--- config.mk ---
export PLATFORM = ihp-sg13g2
export DESIGN_NAME = alu_share_arb_flat
export DESIGN_NICKNAME = d
export VERILOG_FILES = /design/src/rtl/alu_share_arb_if.sv /design/src/rtl/alu_share_arb.sv /design/src/flat_wrapper.sv
export SDC_FILE = /design/constraint.sdc
export NUM_CORES = 1
export LEC_CHECK = 0
export BUFFER_PORTS_ARGS = -buffer_cell sg13g2_buf_4
export CORE_MARGIN = 20
export CORE_UTILIZATION = 45
export DETAILED_ROUTE_END_ITERATION = 6
export PLACE_DENSITY = 0.76
export SYNTH_ARGS = -nofsm -noshare
export SYNTH_HDL_FRONTEND = slang
export SYNTH_SLANG_ARGS = --single-unit
--- constraint.sdc ---
create_clock -name i_clk -period 2.25 [get_ports i_clk]
set_input_delay 0.45 -clock i_clk [delete_from_list [all_inputs] [get_ports i_clk]]
set_output_delay 0.45 -clock i_clk [all_outputs]
set_load 0.03 [all_outputs]
--- src/rtl/alu_share_arb_if.sv ---
// Requester and ALU-side signal bundle for the shared ALU arbiter.
// master = requesters plus ALU model; slave = arbiter/sequencer.
interface alu_share_arb_if #(
  parameter int DATA_WIDTH = 8,
  parameter int NUM_REQ    = 4
);
  logic [NUM_REQ-1:0]            req;
  logic [NUM_REQ-1:0]            req_opcode;
  logic [NUM_REQ*DATA_WIDTH-1:0] req_data_a;
  logic [NUM_REQ*DATA_WIDTH-1:0] req_data_b;
  logic [NUM_REQ-1:0]            gnt;
  logic [NUM_REQ-1:0]            rsp_valid;
  logic [DATA_WIDTH-1:0]         rsp_result;
  logic                          rsp_overflow;
  logic                          rsp_timeout;
  logic                          busy;
  logic                          alu_reset_n;
  logic                          alu_opcode_valid;
  logic                          alu_opcode;
  logic [DATA_WIDTH-1:0]         alu_data;
  logic                          alu_done;
  logic [DATA_WIDTH-1:0]         alu_result;
  logic                          alu_overflow;

  modport master (
    output req, req_opcode, req_data_a, req_data_b, alu_done, alu_result, alu_overflow,
    input  gnt, rsp_valid, rsp_result, rsp_overflow, rsp_timeout, busy,
           alu_reset_n, alu_opcode_valid, alu_opcode, alu_data
  );

  modport slave (
    input  req, req_opcode, req_data_a, req_data_b, alu_done, alu_result, alu_overflow,
    output gnt, rsp_valid, rsp_result, rsp_overflow, rsp_timeout, busy,
           alu_reset_n, alu_opcode_valid, alu_opcode, alu_data
  );
endinterface

--- src/rtl/alu_share_arb.sv ---
// Round-robin share of one ALU: gnt, A beat, B beat, wait for done (timeout), response; >=5 cycles gnt-to-gnt.
// One transaction in flight; requesters hold req until gnt, a timeout resets the ALU for RECOVER_CYC cycles.
module alu_share_arb #(
  parameter int DATA_WIDTH  = 8,
  parameter int NUM_REQ     = 4,
  parameter int TIMEOUT     = 16,
  parameter int RECOVER_CYC = 2
) (
  input logic            i_clk,
  input logic            i_reset,
  alu_share_arb_if.slave bus
);

  localparam int PTR_W   = (NUM_REQ > 1) ? $clog2(NUM_REQ) : 1;
  localparam int CNT_MAX = (TIMEOUT > RECOVER_CYC) ? TIMEOUT : RECOVER_CYC;
  localparam int CNT_W   = $clog2(CNT_MAX) + 1;

  typedef enum logic [2:0] {
    S_IDLE, S_LOAD_A, S_LOAD_B, S_WAIT, S_RESP, S_RECOVER
  } state_t;

  state_t                r_state, w_state_nxt;
  logic [PTR_W-1:0]      r_rr_ptr, w_rr_ptr_nxt;
  logic [CNT_W-1:0]      r_cnt, w_cnt_nxt;
  logic [DATA_WIDTH-1:0] r_op_b, w_op_b_nxt;
  logic [NUM_REQ-1:0]    r_win_oh, w_win_oh_nxt;

  logic [NUM_REQ-1:0]    r_gnt, w_gnt_nxt;
  logic [NUM_REQ-1:0]    r_rsp_valid, w_rsp_valid_nxt;
  logic [DATA_WIDTH-1:0] r_rsp_result, w_rsp_result_nxt;
  logic                  r_rsp_overflow, w_rsp_overflow_nxt;
  logic                  r_rsp_timeout, w_rsp_timeout_nxt;
  logic                  r_busy, w_busy_nxt;
  logic                  r_alu_reset_n, w_alu_reset_n_nxt;
  logic                  r_alu_opcode_valid, w_alu_opcode_valid_nxt;
  logic                  r_alu_opcode, w_alu_opcode_nxt;
  logic [DATA_WIDTH-1:0] r_alu_data, w_alu_data_nxt;

  logic                  w_win_found;
  logic [NUM_REQ-1:0]    w_win_oh;
  logic [PTR_W-1:0]      w_win_ptr_nxt;
  logic                  w_win_op;
  logic [DATA_WIDTH-1:0] w_win_a;
  logic [DATA_WIDTH-1:0] w_win_b;

  // Pass 0 scans rr_ptr..NUM_REQ-1, pass 1 wraps to 0..rr_ptr-1.
  always_comb begin
    w_win_found   = 1'b0;
    w_win_oh      = '0;
    w_win_ptr_nxt = '0;
    w_win_op      = 1'b0;
    w_win_a       = '0;
    w_win_b       = '0;
    for (int p = 0; p < 2; p++) begin
      for (int i = 0; i < NUM_REQ; i++) begin
        if (!w_win_found && bus.req[i] && ((p == 0) == (i >= int'(r_rr_ptr)))) begin
          w_win_found   = 1'b1;
          w_win_oh[i]   = 1'b1;
          w_win_ptr_nxt = (i == NUM_REQ - 1) ? '0 : PTR_W'(i + 1);
          w_win_op      = bus.req_opcode[i];
          w_win_a       = bus.req_data_a[i*DATA_WIDTH +: DATA_WIDTH];
          w_win_b       = bus.req_data_b[i*DATA_WIDTH +: DATA_WIDTH];
        end
      end
    end
  end

  // Output registers are loaded on the transition into each state, so they line up with it.
  always_comb begin
    w_state_nxt            = r_state;
    w_rr_ptr_nxt           = r_rr_ptr;
    w_cnt_nxt              = r_cnt;
    w_op_b_nxt             = r_op_b;
    w_win_oh_nxt           = r_win_oh;
    w_gnt_nxt              = '0;
    w_rsp_valid_nxt        = '0;
    w_rsp_result_nxt       = '0;
    w_rsp_overflow_nxt     = 1'b0;
    w_rsp_timeout_nxt      = 1'b0;
    w_alu_reset_n_nxt      = 1'b1;
    w_alu_opcode_valid_nxt = 1'b0;
    w_alu_opcode_nxt       = 1'b0;
    w_alu_data_nxt         = '0;
    case (r_state)
      S_IDLE: begin
        if (w_win_found) begin
          w_gnt_nxt              = w_win_oh;
          w_win_oh_nxt           = w_win_oh;
          w_rr_ptr_nxt           = w_win_ptr_nxt;
          w_op_b_nxt             = w_win_b;
          w_alu_opcode_valid_nxt = 1'b1;
          w_alu_opcode_nxt       = w_win_op;
          w_alu_data_nxt         = w_win_a;
          w_state_nxt            = S_LOAD_A;
        end
      end
      S_LOAD_A: begin
        w_alu_data_nxt = r_op_b;
        w_state_nxt    = S_LOAD_B;
      end
      S_LOAD_B: begin
        w_cnt_nxt   = '0;
        w_state_nxt = S_WAIT;
      end
      S_WAIT: begin
        w_cnt_nxt = r_cnt + CNT_W'(1);
        if (bus.alu_done) begin
          w_rsp_valid_nxt    = r_win_oh;
          w_rsp_result_nxt   = bus.alu_result;
          w_rsp_overflow_nxt = bus.alu_overflow;
          w_state_nxt        = S_RESP;
        end else if (r_cnt == CNT_W'(TIMEOUT - 1)) begin
          w_rsp_valid_nxt   = r_win_oh;
          w_rsp_timeout_nxt = 1'b1;
          w_state_nxt       = S_RESP;
        end
      end
      S_RESP: begin
        if (r_rsp_timeout) begin
          w_cnt_nxt         = '0;
          w_alu_reset_n_nxt = 1'b0;
          w_state_nxt       = S_RECOVER;
        end else begin
          w_state_nxt = S_IDLE;
        end
      end
      S_RECOVER: begin
        w_cnt_nxt = r_cnt + CNT_W'(1);
        if (r_cnt == CNT_W'(RECOVER_CYC - 1)) begin
          w_state_nxt = S_IDLE;
        end else begin
          w_alu_reset_n_nxt = 1'b0;
        end
      end
      default: w_state_nxt = S_IDLE;
    endcase
    w_busy_nxt = (w_state_nxt != S_IDLE);
  end

  always_ff @(posedge i_clk) begin
    if (i_reset) begin
      r_state            <= S_IDLE;
      r_rr_ptr           <= '0;
      r_cnt              <= '0;
      r_op_b             <= '0;
      r_win_oh           <= '0;
      r_gnt              <= '0;
      r_rsp_valid        <= '0;
      r_rsp_result       <= '0;
      r_rsp_overflow     <= 1'b0;
      r_rsp_timeout      <= 1'b0;
      r_busy             <= 1'b0;
      r_alu_reset_n      <= 1'b0;
      r_alu_opcode_valid <= 1'b0;
      r_alu_opcode       <= 1'b0;
      r_alu_data         <= '0;
    end else begin
      r_state            <= w_state_nxt;
      r_rr_ptr           <= w_rr_ptr_nxt;
      r_cnt              <= w_cnt_nxt;
      r_op_b             <= w_op_b_nxt;
      r_win_oh           <= w_win_oh_nxt;
      r_gnt              <= w_gnt_nxt;
      r_rsp_valid        <= w_rsp_valid_nxt;
      r_rsp_result       <= w_rsp_result_nxt;
      r_rsp_overflow     <= w_rsp_overflow_nxt;
      r_rsp_timeout      <= w_rsp_timeout_nxt;
      r_busy             <= w_busy_nxt;
      r_alu_reset_n      <= w_alu_reset_n_nxt;
      r_alu_opcode_valid <= w_alu_opcode_valid_nxt;
      r_alu_opcode       <= w_alu_opcode_nxt;
      r_alu_data         <= w_alu_data_nxt;
    end
  end

  assign bus.gnt              = r_gnt;
  assign bus.rsp_valid        = r_rsp_valid;
  assign bus.rsp_result       = r_rsp_result;
  assign bus.rsp_overflow     = r_rsp_overflow;
  assign bus.rsp_timeout      = r_rsp_timeout;
  assign bus.busy             = r_busy;
  assign bus.alu_reset_n      = r_alu_reset_n;
  assign bus.alu_opcode_valid = r_alu_opcode_valid;
  assign bus.alu_opcode       = r_alu_opcode;
  assign bus.alu_data         = r_alu_data;

endmodule

--- src/flat_wrapper.sv ---
// flat-port wrapper written by rule: the top's interface ports become plain ports
module alu_share_arb_flat 
#(
  parameter int DATA_WIDTH  = 8,
  parameter int NUM_REQ     = 4,
  parameter int TIMEOUT     = 16,
  parameter int RECOVER_CYC = 2
)
  (i_clk, i_reset, bus_req, bus_req_opcode, bus_req_data_a, bus_req_data_b, bus_alu_done, bus_alu_result, bus_alu_overflow, bus_gnt, bus_rsp_valid, bus_rsp_result, bus_rsp_overflow, bus_rsp_timeout, bus_busy, bus_alu_reset_n, bus_alu_opcode_valid, bus_alu_opcode, bus_alu_data);
  alu_share_arb_if #(.DATA_WIDTH(DATA_WIDTH), .NUM_REQ(NUM_REQ)) bus_i ();
  input logic i_clk;
  input logic i_reset;
  input wire logic [$bits(bus_i.req)-1:0] bus_req;
  input wire logic [$bits(bus_i.req_opcode)-1:0] bus_req_opcode;
  input wire logic [$bits(bus_i.req_data_a)-1:0] bus_req_data_a;
  input wire logic [$bits(bus_i.req_data_b)-1:0] bus_req_data_b;
  input wire logic [$bits(bus_i.alu_done)-1:0] bus_alu_done;
  input wire logic [$bits(bus_i.alu_result)-1:0] bus_alu_result;
  input wire logic [$bits(bus_i.alu_overflow)-1:0] bus_alu_overflow;
  output wire logic [$bits(bus_i.gnt)-1:0] bus_gnt;
  output wire logic [$bits(bus_i.rsp_valid)-1:0] bus_rsp_valid;
  output wire logic [$bits(bus_i.rsp_result)-1:0] bus_rsp_result;
  output wire logic [$bits(bus_i.rsp_overflow)-1:0] bus_rsp_overflow;
  output wire logic [$bits(bus_i.rsp_timeout)-1:0] bus_rsp_timeout;
  output wire logic [$bits(bus_i.busy)-1:0] bus_busy;
  output wire logic [$bits(bus_i.alu_reset_n)-1:0] bus_alu_reset_n;
  output wire logic [$bits(bus_i.alu_opcode_valid)-1:0] bus_alu_opcode_valid;
  output wire logic [$bits(bus_i.alu_opcode)-1:0] bus_alu_opcode;
  output wire logic [$bits(bus_i.alu_data)-1:0] bus_alu_data;
  assign bus_i.req = bus_req;
  assign bus_i.req_opcode = bus_req_opcode;
  assign bus_i.req_data_a = bus_req_data_a;
  assign bus_i.req_data_b = bus_req_data_b;
  assign bus_i.alu_done = bus_alu_done;
  assign bus_i.alu_result = bus_alu_result;
  assign bus_i.alu_overflow = bus_alu_overflow;
  assign bus_gnt = bus_i.gnt;
  assign bus_rsp_valid = bus_i.rsp_valid;
  assign bus_rsp_result = bus_i.rsp_result;
  assign bus_rsp_overflow = bus_i.rsp_overflow;
  assign bus_rsp_timeout = bus_i.rsp_timeout;
  assign bus_busy = bus_i.busy;
  assign bus_alu_reset_n = bus_i.alu_reset_n;
  assign bus_alu_opcode_valid = bus_i.alu_opcode_valid;
  assign bus_alu_opcode = bus_i.alu_opcode;
  assign bus_alu_data = bus_i.alu_data;
  alu_share_arb #(.DATA_WIDTH(DATA_WIDTH), .NUM_REQ(NUM_REQ), .TIMEOUT(TIMEOUT), .RECOVER_CYC(RECOVER_CYC)) u_core (.i_clk(i_clk), .i_reset(i_reset), .bus(bus_i));
endmodule
Word level (Yosys, flattened, before mapping). Cells that the tools add are included.

Input bits: 84. Bits in registers: 52.

Mux-type cells: 58. Magnitude comparators: 3. $add $sub $neg: 1. Bitwise gates (word level): 7. Reductions and logical operators: 29. Equality and inequality tests: 8.

Operators by type and width (count): $mux W8 (15); $mux W1 (25); $pmux W3 S6 (1); $pmux W8 S2 (1); $mux W3 (5); $pmux W5 S3 (1); $logic_and A1 B1 Y1 (12); $mux W2 (6); $reduce_or A3 Y1 (3); $mux W4 (2); $not A1 Y1 (7); $eq A3 B2 Y1 const B (2); $eq A3 B3 Y1 const B (2); $logic_not A1 Y1 (6); $reduce_bool A3 Y1 (2); $reduce_or A2 Y1 (3); $add A5 B1 Y5 const B (1); $eq A5 B1 Y1 const B (1); $eq A5 B4 Y1 const B (1); $mux W5 (1); $ge A1 B2 Y1 const A (2); $reduce_and A2 Y1 (2); $eq A3 B1 Y1 const B (1); $logic_not A3 Y1 (1); other kinds (3) (3).

Logic depth before layout (Yosys ltp). Gate-level depths: netlist of run 1.

Word-level depth: 29. Gate-level depth with buffers: 8. Depth with buffers taken out: 5.

Worst setup path after synthesis of run 1. OpenSTA, ideal clock, no wires.

Kind: input to register. Start point: input bus_req[0]. End point: register u_core.r_alu_data[0], in the netlist u_core.bus.alu_data[0]. Data arrival time: 1057 ps. Path slack: 1066 ps. Stages on the path: 6. Required time: 2123 ps. Path through: inv_4 > o21ai_1 > a21oi_2 > buf_4 > a221oi_1 > a21oi_1.

Cells in the longest elaborated chain, start to end: 27. Elaborated cells on any way between the ends: 34. Those cells by class: mux (16); reduce/logical (18).

RTL lines: start: declaration (RTL line flat_wrapper.sv:13) `input wire logic [$bits(bus_i.req)-1:0] bus_req;`; $logic_and A1 B1 Y1 (RTL line alu_share_arb.sv:56) `if (!w_win_found && bus.req[i] && ((p == 0) == (i >= int'(r_rr_ptr)))) begin`; $mux W1 (RTL line alu_share_arb.sv:56); $logic_not A1 Y1 (RTL line alu_share_arb.sv:56); $logic_and A1 B1 Y1 (2 in a row) (RTL line alu_share_arb.sv:56); $mux W1 (RTL line alu_share_arb.sv:56); $logic_not A1 Y1 (RTL line alu_share_arb.sv:56); $logic_and A1 B1 Y1 (2 in a row) (RTL line alu_share_arb.sv:56); $mux W1 (RTL line alu_share_arb.sv:56); [... 7 more ...]; $logic_not A1 Y1 (RTL line alu_share_arb.sv:56); $logic_and A1 B1 Y1 (2 in a row) (RTL line alu_share_arb.sv:56); $mux W1 (RTL line alu_share_arb.sv:56); $logic_not A1 Y1 (RTL line alu_share_arb.sv:56); $logic_and A1 B1 Y1 (2 in a row) (RTL line alu_share_arb.sv:56); $mux W8 / $mux W1 (equally long branches) (RTL line alu_share_arb.sv:56); $mux W8 * (RTL line alu_share_arb.sv:86) `if (w_win_found) begin`; $pmux W8 S2 * (RTL line alu_share_arb.sv:84) `case (r_state)`; end signal: assignment (RTL line alu_share_arb.sv:172) `r_alu_data <= w_alu_data_nxt;`; end: declaration (RTL line alu_share_arb.sv:37) `logic [DATA_WIDTH-1:0] r_alu_data, w_alu_data_nxt;`.

Every way passes the cells marked *; elsewhere a longest branch is shown, timed or not. A chain may end at the register's enable or synchronous reset.

Worst setup path after layout of run 1.
Start point: register u_core.r_state[0]. End point: register u_core.r_op_b[5].

Cells in the longest elaborated chain, start to end: 2.

RTL lines: start: declaration (RTL line alu_share_arb.sv:22) `state_t r_state, w_state_nxt;`; start signal: assignment (RTL line alu_share_arb.sv:158) `r_state <= w_state_nxt;`; $logic_not A3 Y1 (RTL line alu_share_arb.sv:84); $reduce_and A2 Y1 (no source line); end signal: assignment (RTL line alu_share_arb.sv:161) `r_op_b <= w_op_b_nxt;`; end: declaration (RTL line alu_share_arb.sv:25) `logic [DATA_WIDTH-1:0] r_op_b, w_op_b_nxt;`.

Every way passes these cells.

==> results of run 1 <==
-- logic make-up (layout without fill, tap and decap cells) --
family          count (synthesis)  after routing  synth area share
compound gates                 92             92             0.215
simple gates                   90             90             0.175
flops                          52             52             0.532
buf+inv                        42            171            0.0728
other cells                     1             52           0.00152
mux                             1              1           0.00379
-- critical path, delay by kind of cell, from the launching register on --
family	cells	cell delay, ns
compound gates	2	0.21
buf+inv	2	0.35
flops	1	0.26
simple gates	2	0.53
-- per-stage QoR --
stage               utilization  instance area [um^2]  worst slack, ns  hold slack, ns  power (mW)
floorplan                     -                  5150             1.07           0.255        1.67
CTS                       0.682                  6890            0.772           0.279        2.19
global placement          0.667                  6740            0.715           0.267        1.83
global route              0.682                  6890            0.626           0.287        2.27
detailed placement        0.667                  6740            0.643           0.268        1.85
finish                    0.682                  6890            0.768           0.280        2.18
-- cell usage after synthesis (all sizes together) --
master,count
buf,17
a21o,4
nand2,11
nand4,1
nor4,2
and3,3
o21ai,17
and4,1
dfrbpq,52
a21oi,31
tiehi,1
and2,27
nor2b,7
a22oi,14
inv,25
nor2,20
nand2b,3
nor3,14
a221oi,26
or2,1
mux2,1
-- area by class of cell --
type,instances,area share
repair buffers,133,0.259
multi-input cells,183,0.273
inverters,25,0.0208
tie cells,52,0.0548
flip-flops and latches,52,0.370
clock buffers,9,0.0190
clock inverters,4,0.00316
-- sequential cells by signal, indices dropped and copies added (netlist names) --
| signal | count |
|---|---|
| u_core.bus.alu_data | 8 |
| u_core.bus.rsp_result | 8 |
| u_core.r_op_b | 8 |
| u_core.r_cnt | 5 |
| u_core.bus.gnt | 4 |
| u_core.bus.rsp_valid | 4 |
| u_core.r_win_oh | 4 |
| u_core.r_state | 3 |
| u_core.r_rr_ptr | 2 |
| u_core.bus.alu_opcode | 1 |
| u_core.bus.alu_opcode_valid | 1 |
| u_core.bus.alu_reset_n | 1 |
| u_core.bus.busy | 1 |
| u_core.bus.rsp_overflow | 1 |
| u_core.bus.rsp_timeout | 1 |
-- path summary, 6_finish.rpt --
check	startpoint	to	slack, ns	cells after the start
setup / recovery	u_core.r_state[0]	u_core.r_op_b[5]	0.77	6
hold / removal	u_core.r_win_oh[3]	u_core.bus.rsp_valid[3]	0.28	1
setup reg to reg	u_core.r_state[0]	u_core.r_op_b[5]	0.77	6
hold reg to reg	u_core.r_win_oh[3]	u_core.bus.rsp_valid[3]	0.28	1
-- power by group through the flow --
| stage | logic [mW] | registers, mW | clock network, mW |
|---|---|---|---|
| 6_report | 0.446 | 1.38 | 0.346 |
| 2_1_floorplan | 0.254 | 1.42 | 0 |
| 3_3_place_gp | 0.435 | 1.40 | 0 |
| 4_1_cts | 0.446 | 1.38 | 0.359 |
| 5_1_grt | 0.493 | 1.39 | 0.394 |
| 3_5_place_dp | 0.444 | 1.40 | 0 |
-- metal layers --
layer / vias to the layer above / track usage
Metal5: - / 0
Metal4: 0 / 0
Metal3: 38 / 0.108
Metal2: 1109 / 0.224
Metal1: 1336 / -
==> flow_summary.rst, run 1 <==
.. list-table::
   :header-rows: 1

   * - Metric
     - Value
   * - Number of buffers added on ports
     - 113
   * - Number of max-fanout violations in the final report
     - 0
   * - CTS tree
     - done
   * - Share of layout cells above drive strength 1
     - 0.299
   * - Stage delay of the slowest cell on the critical path
     - ~0.28 ns
   * - Number of buffers inserted by hold repair at cts
     - 0
   * - Combined area of all synthesized cells
     - 4780 um^2
   * - Synthesized netlist cell count
     - roughly 280
   * - Period minus WS final
     - 1.48 ns
   * - Clock Skew
     - 0.00654 ns
   * - RSZ-0062 raised after global routing
     - false
   * - Number of warnings printed during yosys synthesis
     - 1
   * - Pin count of the biggest net entering global routing
     - 9
   * - Power per cell area
     - roughly 320 nW/um^2
   * - Number of distinct standard cells referenced by the synthesized netlist
     - 31
   * - Clock-pin slew reported for the worst setup and hold paths after clock tree synthesis
     - ~0.050 ns
   * - Maximum clock frequency
     - between 0.6 and 0.7 GHz
   * - Drc violations
     - 0
   * - Number of standard cells in the final layout excluding fillers
     - 458
   * - Outcome
     - finished clean
   * - Total Metal3 wirelength after detailed routing
     - 4390 um
   * - Number of synthesized register bits
     - 52
   * - Total routed wirelength
     - 11600 um
   * - Area grow syn2layout
     - 44.0%
   * - Share of the cycle needed by the critical path after routing
     - 0.659
   * - First-pass DRT Iterations
     - 4
   * - Reported max-cap violation count
     - 0
   * - Critical path start-end classification
     - reg -> reg
   * - Effective utilization at floorplan
     - 0.474
   * - Kind of start point of the critical path
     - flop
   * - Cell chain of the critical path
     - nor3_2 -> nand2b_1 -> buf_1 -> buf_1 -> a221oi_1 -> a221oi_1
   * - Io pins
     - 114
   * - Number of antenna cells inserted
     - 0
   * - Combined area of the multi-input logic cells
     - 1880 um^2
   * - Worst setup EP type
     - flop
   * - Well-Tap Cells
     - 0
   * - Detailed Route Iter0 Violations
     - 131
   * - Cell type of the slowest stage on the worst timing path
     - nor3_2
   * - Amount of wire on Metal4 after detailed routing
     - around 310 um
   * - Least-Margin Pin Slew
     - approximately 0.63 ns
   * - Number of endpoints failing setup at the final stage
     - 0
   * - Global-route total usage across every layer
     - 0.0794
   * - Commonest cells after routing, fill and taps aside
     - buf_4, dfrbpq_1, tiehi
   * - Final Hold Viols
     - 0
   * - Synthesized area divided by synthesized cell count
     - 17.2 um^2
   * - Total gr overflow
     - 0
   * - Portion of total power attributed to the clock network
     - 0.159
   * - Clock Path Buffers
     - 2
   * - DRT antenna net count
     - 0
   * - DIE HEIGHT
     - 143 um
   * - Count of H-tree levels built during CTS
     - 3
   * - Worst min path class
     - reg -> reg
   * - Clock network latency to the later pin of the worst-skew pair
     - around 0.23 ns
   * - Seq pwr share
     - 0.636
   * - Initial antenna violation count
     - 0
   * - Crit path max fanout
     - 8
   * - Count of standard-cell rows
     - 26
   * - Clock sink count
     - 52
   * - Number of buffers inserted during clock tree synthesis
     - 9
   * - Total number of nets in the final design
     - 540
   * - Wire length of the first global-routing pass
     - 17900 um
   * - Net switching power figure
     - 0.467 mW
   * - Core Box Area
     - 10100 um^2
   * - Static leakage
     - 244 nW
   * - Count of final max-slew check failures
     - 0
   * - Post-synthesis sequential area ratio
     - 0.532
   * - Library cell with the largest summed area after synthesis
     - dfrbpq_1
   * - Largest cells by area after synthesis
     - dfrbpq_1, a221oi_1, a21oi_1, and2_1, o21ai_1
   * - CP arrival
     - 1.58 ns
   * - Commonest non-fill, non-tap cell in the layout
     - buf_4
   * - Via count of the first global-routing pass
     - 2598
   * - Power share of the combinational group
     - 0.205
   * - Highest Signal Layer
     - Metal4
   * - Floorplan die width
     - 143 um
   * - Fillers
     - 515
   * - Total area of sequential cells
     - 2550 um^2
   * - HPWL after detailed placement
     - approximately 10000 um
   * - Per-cell routed wire length
     - approximately 25 um
   * - Total negative slack
     - 0 ns
   * - Switching portion of total power
     - 0.215
   * - Count of placed standard cells including taps
     - 445
   * - Vias after detailed routing
     - 2483
   * - Worst rel slew slack
     - 0.748
   * - Routability congestion estimate
     - 0.492
   * - Overall die area
     - a little over 20000 um^2
   * - Fraction of synthesized cell area taken by the top area cell type
     - 0.532
   * - Via density per instance
     - 5.42
   * - Number of cells upsized or downsized after cts
     - 0
   * - Internal power
     - ~1.7 mW
   * - Maximum vdd drop
     - 3.05 mV
   * - CP required
     - 2.35 ns
   * - WL Metal2
     - ~6900 um
   * - CTS root buffer
     - buf_4
   * - Setup Fix Bufs, Post-CTS
     - 0
(Power assumes the default switching activity.)
==> run 2, diff against run 1 <==
--- a/config.mk
+++ b/config.mk
@@ -9,7 +9,7 @@
 export CORE_MARGIN = 20
 export CORE_UTILIZATION = 45
 export DETAILED_ROUTE_END_ITERATION = 6
-export PLACE_DENSITY = 0.76
+export PLACE_DENSITY = 0.79
 export SYNTH_ARGS = -nofsm -noshare
 export SYNTH_HDL_FRONTEND = slang
 export SYNTH_SLANG_ARGS = --single-unit
==> constraint.sdc (replaced) <==
create_clock -name i_clk -period 1.3 [get_ports i_clk]
set_input_delay 0.26 -clock i_clk [delete_from_list [all_inputs] [get_ports i_clk]]
set_output_delay 0.26 -clock i_clk [all_outputs]
set_load 0.03 [all_outputs]
==> flow_summary.rst, run 2 (synthesis gave the netlist of run 1 again) <==
.. list-table::
   :header-rows: 1

   * - Metric
     - Value
   * - Share of the cycle needed by the critical path after routing
     - 0.923
   * - Count of standard-cell rows
     - 26
   * - Clock-pin slew reported for the worst setup and hold paths after clock tree synthesis
     - ~0.050 ns
   * - HPWL after detailed placement
     - about 10000 um
   * - Floorplan die width
     - 143 um
   * - CP required
     - 1.41 ns
   * - Vias after detailed routing
     - 2568
   * - Pin count of the biggest net entering global routing
     - 9
   * - CTS tree
     - done
   * - Well-Tap Cells
     - 0
   * - Wire length of the first global-routing pass
     - roughly 18000 um
   * - Number of max-fanout violations in the final report
     - 0
   * - CTS root buffer
     - buf_4
   * - Core Box Area
     - 10100 um^2
   * - Final Hold Viols
     - 0
   * - Effective utilization at floorplan
     - 0.474
   * - Cell count of the worst reg-to-reg path
     - 6
   * - Worst min path class
     - in -> reg
   * - Launch instance of the worst min-delay path
     - bus_alu_result[6]
   * - Number of buffers inserted by hold repair at cts
     - 0
   * - Destination of the worst hold path
     - u_core.bus.rsp_result[6]
   * - Power per cell area
     - approximately 550 nW/um^2
   * - Per-cell routed wire length
     - between 20 and 30 um
   * - Total routed wirelength
     - 12100 um
   * - Share of layout cells above drive strength 1
     - 0.314
   * - Crit path max fanout
     - 8
   * - Count of placed standard cells including taps
     - 455
   * - Final design utilization
     - 0.697
   * - Combined area of the multi-input logic cells
     - 1890 um^2
   * - Total area of sequential cells
     - 2550 um^2
   * - Least-Margin Pin Slew
     - 0.294 ns
   * - Period minus WS final
     - 1.20 ns
   * - Clock network latency to the later pin of the worst-skew pair
     - roughly 0.23 ns
   * - Routability congestion estimate
     - 0.490
   * - Detailed Route Iter0 Violations
     - between 100 and 150
   * - Count of final max-slew check failures
     - 0
   * - CP Launch Point
     - u_core.r_rr_ptr[1]
   * - Static leakage
     - 246 nW
   * - Number of buffers added on ports
     - 113
   * - First-pass DRT Iterations
     - 4
   * - Stage delay of the slowest cell on the critical path
     - 0.26 ns
   * - Most repeated library cell on the critical path
     - a221oi_1
   * - Maximum vdd drop
     - roughly 5.2 mV
   * - Total gr overflow
     - 0
   * - Io pins
     - 114
   * - Kind of start point of the critical path
     - flop
   * - Via count of the first global-routing pass
     - around 2700
   * - Worst rel slew slack
     - 0.883
   * - DIE HEIGHT
     - between 100 and 150 um
   * - Clock Skew
     - roughly 0.0077 ns
   * - Maximum clock frequency
     - 0.833 GHz
   * - Critical path start-end classification
     - reg -> reg
   * - Cell type of the slowest stage on the worst timing path
     - buf_1
   * - FF-to-FF setup slack
     - approximately 0.099 ns
   * - CP arrival
     - 1.31 ns
   * - Overall die area
     - 20500 um^2
   * - Endpoint of the worst register-to-register path
     - u_core.bus.alu_data[5]
   * - Worst r2r src
     - u_core.r_rr_ptr[1]
   * - Outcome
     - finished clean
   * - Drc violations
     - 0
   * - Initial antenna violation count
     - 0
   * - RSZ-0062 raised after global routing
     - false
   * - Global-route total usage across every layer
     - 0.0828
   * - Reported max-cap violation count
     - 0
   * - Cell chain of the critical path
     - nor2b_2 -> a221oi_1 -> buf_1 -> nor3_1 -> a221oi_1 -> a21oi_1
   * - Clock sink count
     - 52
   * - Area grow syn2layout
     - 47.1%
   * - Count of H-tree levels built during CTS
     - 3
   * - Number of antenna cells inserted
     - 0
   * - Commonest cells after routing, fill and taps aside
     - buf_4, dfrbpq_1, tiehi
   * - DRT antenna net count
     - 0
   * - Fillers
     - 470
   * - Number of endpoints failing setup at the final stage
     - 0
   * - Clock Path Buffers
     - 2
   * - Worst setup EP type
     - flop
   * - Number of buffers inserted during clock tree synthesis
     - 9
   * - Commonest non-fill, non-tap cell in the layout
     - buf_4
   * - Via density per instance
     - between 5 and 6
   * - Number of standard cells in the final layout excluding fillers
     - 468
   * - Total number of nets in the final design
     - 550
   * - Cell depth of the worst min-delay path
     - 2
## run 2: timing repair
item | 4_1_cts | 5_1_grt
setup endpoints to repair | 0 | 9
setup buffers | 0 | 0
resized for setup | 0 | 2
## run 2: through the flow
stage | hold WS [ns] | setup TNS, ns | area (um^2) | setup WS (ns) | total power [mW]
after global placement | 0.261 | 0 | 6880 | 0.0472 | 3.23
after detailed placement | 0.270 | -0.0791 | 6880 | -0.0448 | 3.25
after floorplan | 0.255 | 0 | 5150 | 0.292 | 2.90
final | 0.174 | 0 | 7040 | 0.0995 | 3.84
after global routing | 0.140 | 0 | 7040 | 0.00404 | 4.00
after CTS | 0.162 | 0 | 7030 | 0.00510 | 3.85
## run 2: layout make-up
class,instances,share of cell area
clock buffers,9,0.0186
clock inverters,4,0.00309
inverters,25,0.0204
multi-input cells,183,0.268
flip-flops and latches,52,0.362
tie cells,52,0.0536
repair buffers,143,0.274
## run 2: power breakdown
part / internal [mW] / switching (mW)
combinational: 0.394 / 0.449
sequential: 2.34 / 0.0442
clock: 0.265 / 0.341
total: 3.00 / 0.834
## run 2: worst max path at each step
stage,end,slack [ns],depth (start not counted)
6_report,u_core.bus.alu_data[5],0.1,6
2_1_floorplan,u_core.r_op_b[2],0.29,8
4_1_cts,u_core.r_op_b[7],0.005,7
3_5_place_dp,u_core.r_op_b[7],-0.04,7
5_1_grt,u_core.r_op_b[7],0.004,7
3_3_place_gp,u_core.r_op_b[7],0.05,7
## run 2: routing by layer
layer / wire, um / vias up / global-route usage
Metal3: 4590 / 57 / 0.111
Metal2: 7160 / 1151 / 0.236
Metal5: 0 / - / 0
Metal4: 355 / 0 / 0
Metal1: - / 1360 / -
## run 2: critical path, delay by kind of cell, from the launching register on
| family | cells | cell delay [ns] |
|---|---|---|
| AO/OA/AOI/OAI | 3 | 0.39 |
| buffers and inverters | 1 | 0.26 |
| flip-flops | 1 | 0.24 |
| AND/OR/NAND/NOR | 2 | 0.19 |
==> run 3, diff against run 2 <==
--- a/config.mk
+++ b/config.mk
@@ -6,7 +6,7 @@
 export NUM_CORES = 1
 export LEC_CHECK = 0
 export BUFFER_PORTS_ARGS = -buffer_cell sg13g2_buf_4
-export CORE_MARGIN = 20
+export CORE_MARGIN = 22
 export CORE_UTILIZATION = 45
 export DETAILED_ROUTE_END_ITERATION = 6
 export PLACE_DENSITY = 0.79
==> flow_summary.rst, run 3 (synthesis gave the netlist of run 1 again) <==
.. list-table::
   :header-rows: 1

   * - Metric
     - Value
   * - Clock Skew
     - roughly 0.0076 ns
   * - Bufs and invs on worst path
     - 1
   * - RSZ-0062 raised after global routing
     - false
   * - Per-cell routed wire length
     - 26.2 um
   * - Crit path max fanout
     - 8
   * - Clock network latency to the later pin of the worst-skew pair
     - 0.23 ns
   * - First-pass DRT Iterations
     - 4
   * - Area after detailed placement
     - between 6000 and 7000 um^2
   * - DRT antenna net count
     - 0
   * - Effective utilization at floorplan
     - 0.456
   * - Placement-stage worst setup slack
     - -0.00524 ns
   * - Global-route total usage across every layer
     - 0.0800
   * - Well-Tap Cells
     - 0
   * - Drc violations
     - 0
   * - Cell type group with the largest total delay on the critical path
     - compound AO/OA/AOI/OAI gates
   * - Wire length of the first global-routing pass
     - 19000 um
   * - Via density per instance
     - 5.53
   * - FF-to-FF setup slack
     - 0.13 ns
   * - Share of the cycle needed by the critical path after routing
     - 0.902
   * - CTS tree
     - done
   * - Count of final max-slew check failures
     - 0
   * - Stage delay of the slowest cell on the critical path
     - 0.24 ns
   * - Kind of start point of the critical path
     - flop
   * - Fillers
     - 523
   * - Metal2 demand-to-capacity share in global routing
     - 0.234
   * - Pin count of the biggest net entering global routing
     - 9
   * - Number of buffers inserted by hold repair at cts
     - 0
   * - CP required
     - 1.39 ns
   * - Worst setup EP type
     - flop
   * - Share of layout cells above drive strength 1
     - 0.309
   * - Power per cell area
     - 547 nW/um^2
   * - CP arrival
     - 1.26 ns
   * - Vias after detailed routing
     - 2595
   * - Maximum vdd drop
     - 4.03 mV
   * - Outcome
     - finished clean
   * - Clock Path Buffers
     - 2
   * - Post-route worst setup slack
     - roughly 0.13 ns
   * - Number of endpoints failing setup at the final stage
     - 0
   * - Io pins
     - roughly 110
   * - Overall die area
     - 21600 um^2
   * - Final Hold Viols
     - 0
   * - Routability congestion estimate
     - between 0.5 and 0.6
   * - DIE HEIGHT
     - 147 um
   * - Total number of nets in the final design
     - 551
   * - Worst rel slew slack
     - 0.876
   * - Number of buffers added on ports
     - between 100 and 150
   * - Reported max-cap violation count
     - 0
   * - Maximum clock frequency
     - 0.853 GHz
   * - HPWL after detailed placement
     - 10500 um
   * - Initial antenna violation count
     - 0
   * - Clock-pin slew reported for the worst setup and hold paths after clock tree synthesis
     - 0.05 ns
   * - Clock sink count
     - 52
   * - Number of max-fanout violations in the final report
     - 0
   * - Worst min path class
     - in -> reg
   * - Count of H-tree levels built during CTS
     - 3
   * - Final design utilization
     - 0.667
   * - Commonest cells after routing, fill and taps aside
     - buf_4, tiehi, dfrbpq_1
   * - Total routed wirelength
     - 12300 um
   * - Least-Margin Pin Slew
     - 0.310 ns
   * - Period minus WS final
     - 1.17 ns
   * - Static leakage
     - approximately 270 nW
   * - Critical path start-end classification
     - reg -> reg
   * - CTS root buffer
     - buf_4
   * - Floorplan die width
     - 147 um
   * - Metal3 track demand over resource in global routing
     - 0.103
   * - Cell type of the slowest stage on the worst timing path
     - a21oi_1
   * - Area grow syn2layout
     - 46.2%
   * - Total negative slack
     - 0 ns
   * - Core Box Area
     - between 10000 and 15000 um^2
   * - Number of buffers inserted during clock tree synthesis
     - 9
   * - Via count of the first global-routing pass
     - 2659
   * - Number of antenna cells inserted
     - 0
   * - Detailed Route Iter0 Violations
     - 245
   * - Grt Metal4 use
     - 0
   * - Cell chain of the critical path
     - a21o_1 -> a21oi_1 -> buf_1 -> a221oi_1 -> a221oi_1
   * - Count of standard-cell rows
     - 27
   * - Global route hottest layer
     - Metal2
   * - Commonest non-fill, non-tap cell in the layout
     - buf_4
   * - Final instance area
     - ~7000 um^2
   * - Total gr overflow
     - 0
   * - Most repeated library cell on the critical path
     - a221oi_1
-- run 3: worst paths after layout --
kind / start / to / depth (start not counted)
worst min register to register: u_core.r_win_oh[0] / u_core.bus.rsp_valid[0] / 1
worst min-delay path: bus_alu_result[0] / u_core.bus.rsp_result[0] / 2
worst max-delay path: u_core.r_rr_ptr[1] / u_core.r_op_b[3] / 5
worst max register to register: u_core.r_rr_ptr[1] / u_core.r_op_b[3] / 5
-- run 3: power by group --
group          internal [mW]  total [mW]  switching, mW
sequential              2.34        2.40         0.0516
clock                  0.265       0.609          0.344
combinational          0.377       0.818          0.441
-- run 3: per-layer routing --
metal	routed length, um	vias to the layer above
Metal1	-	1362
Metal2	7260	1146
Metal3	4510	87
Metal4	531	0
Metal5	0	-
-- run 3: metrics by stage --
stage               instances  power [mW]  hold WS, ns
finish                    469        3.82        0.171
global placement          453        3.20        0.262
detailed placement        453        3.22        0.262
global route              469        3.98        0.139
floorplan                 329        2.90        0.255
CTS                       466        3.83        0.157
-- run 3: repair_timing --
action                     in CTS  in global routing
setup endpoints to repair       0                  7
setup buffers                   0                  3
gates resized for setup         0                  2
-- run 3: worst register-to-register path: cells and delay by family (launching register included) --
kind                   cells  stage delay (ns)
AO/OA/AOI/OAI              4             0.61
buffers and inverters      1             0.19
flip-flops                 1             0.23
-- run 3: area by class of cell --
type | count | area (um^2) | share of cell area
timing repair buffer | 144 | 1890 | 0.270
tie | 52 | 377 | 0.0539
multi-input combinational | 183 | 1880 | 0.269
sequential | 52 | 2550 | 0.364
inverter | 25 | 143 | 0.0205
clock buffer | 9 | 131 | 0.0187
clock inverter | 4 | 21.8 | 0.00311
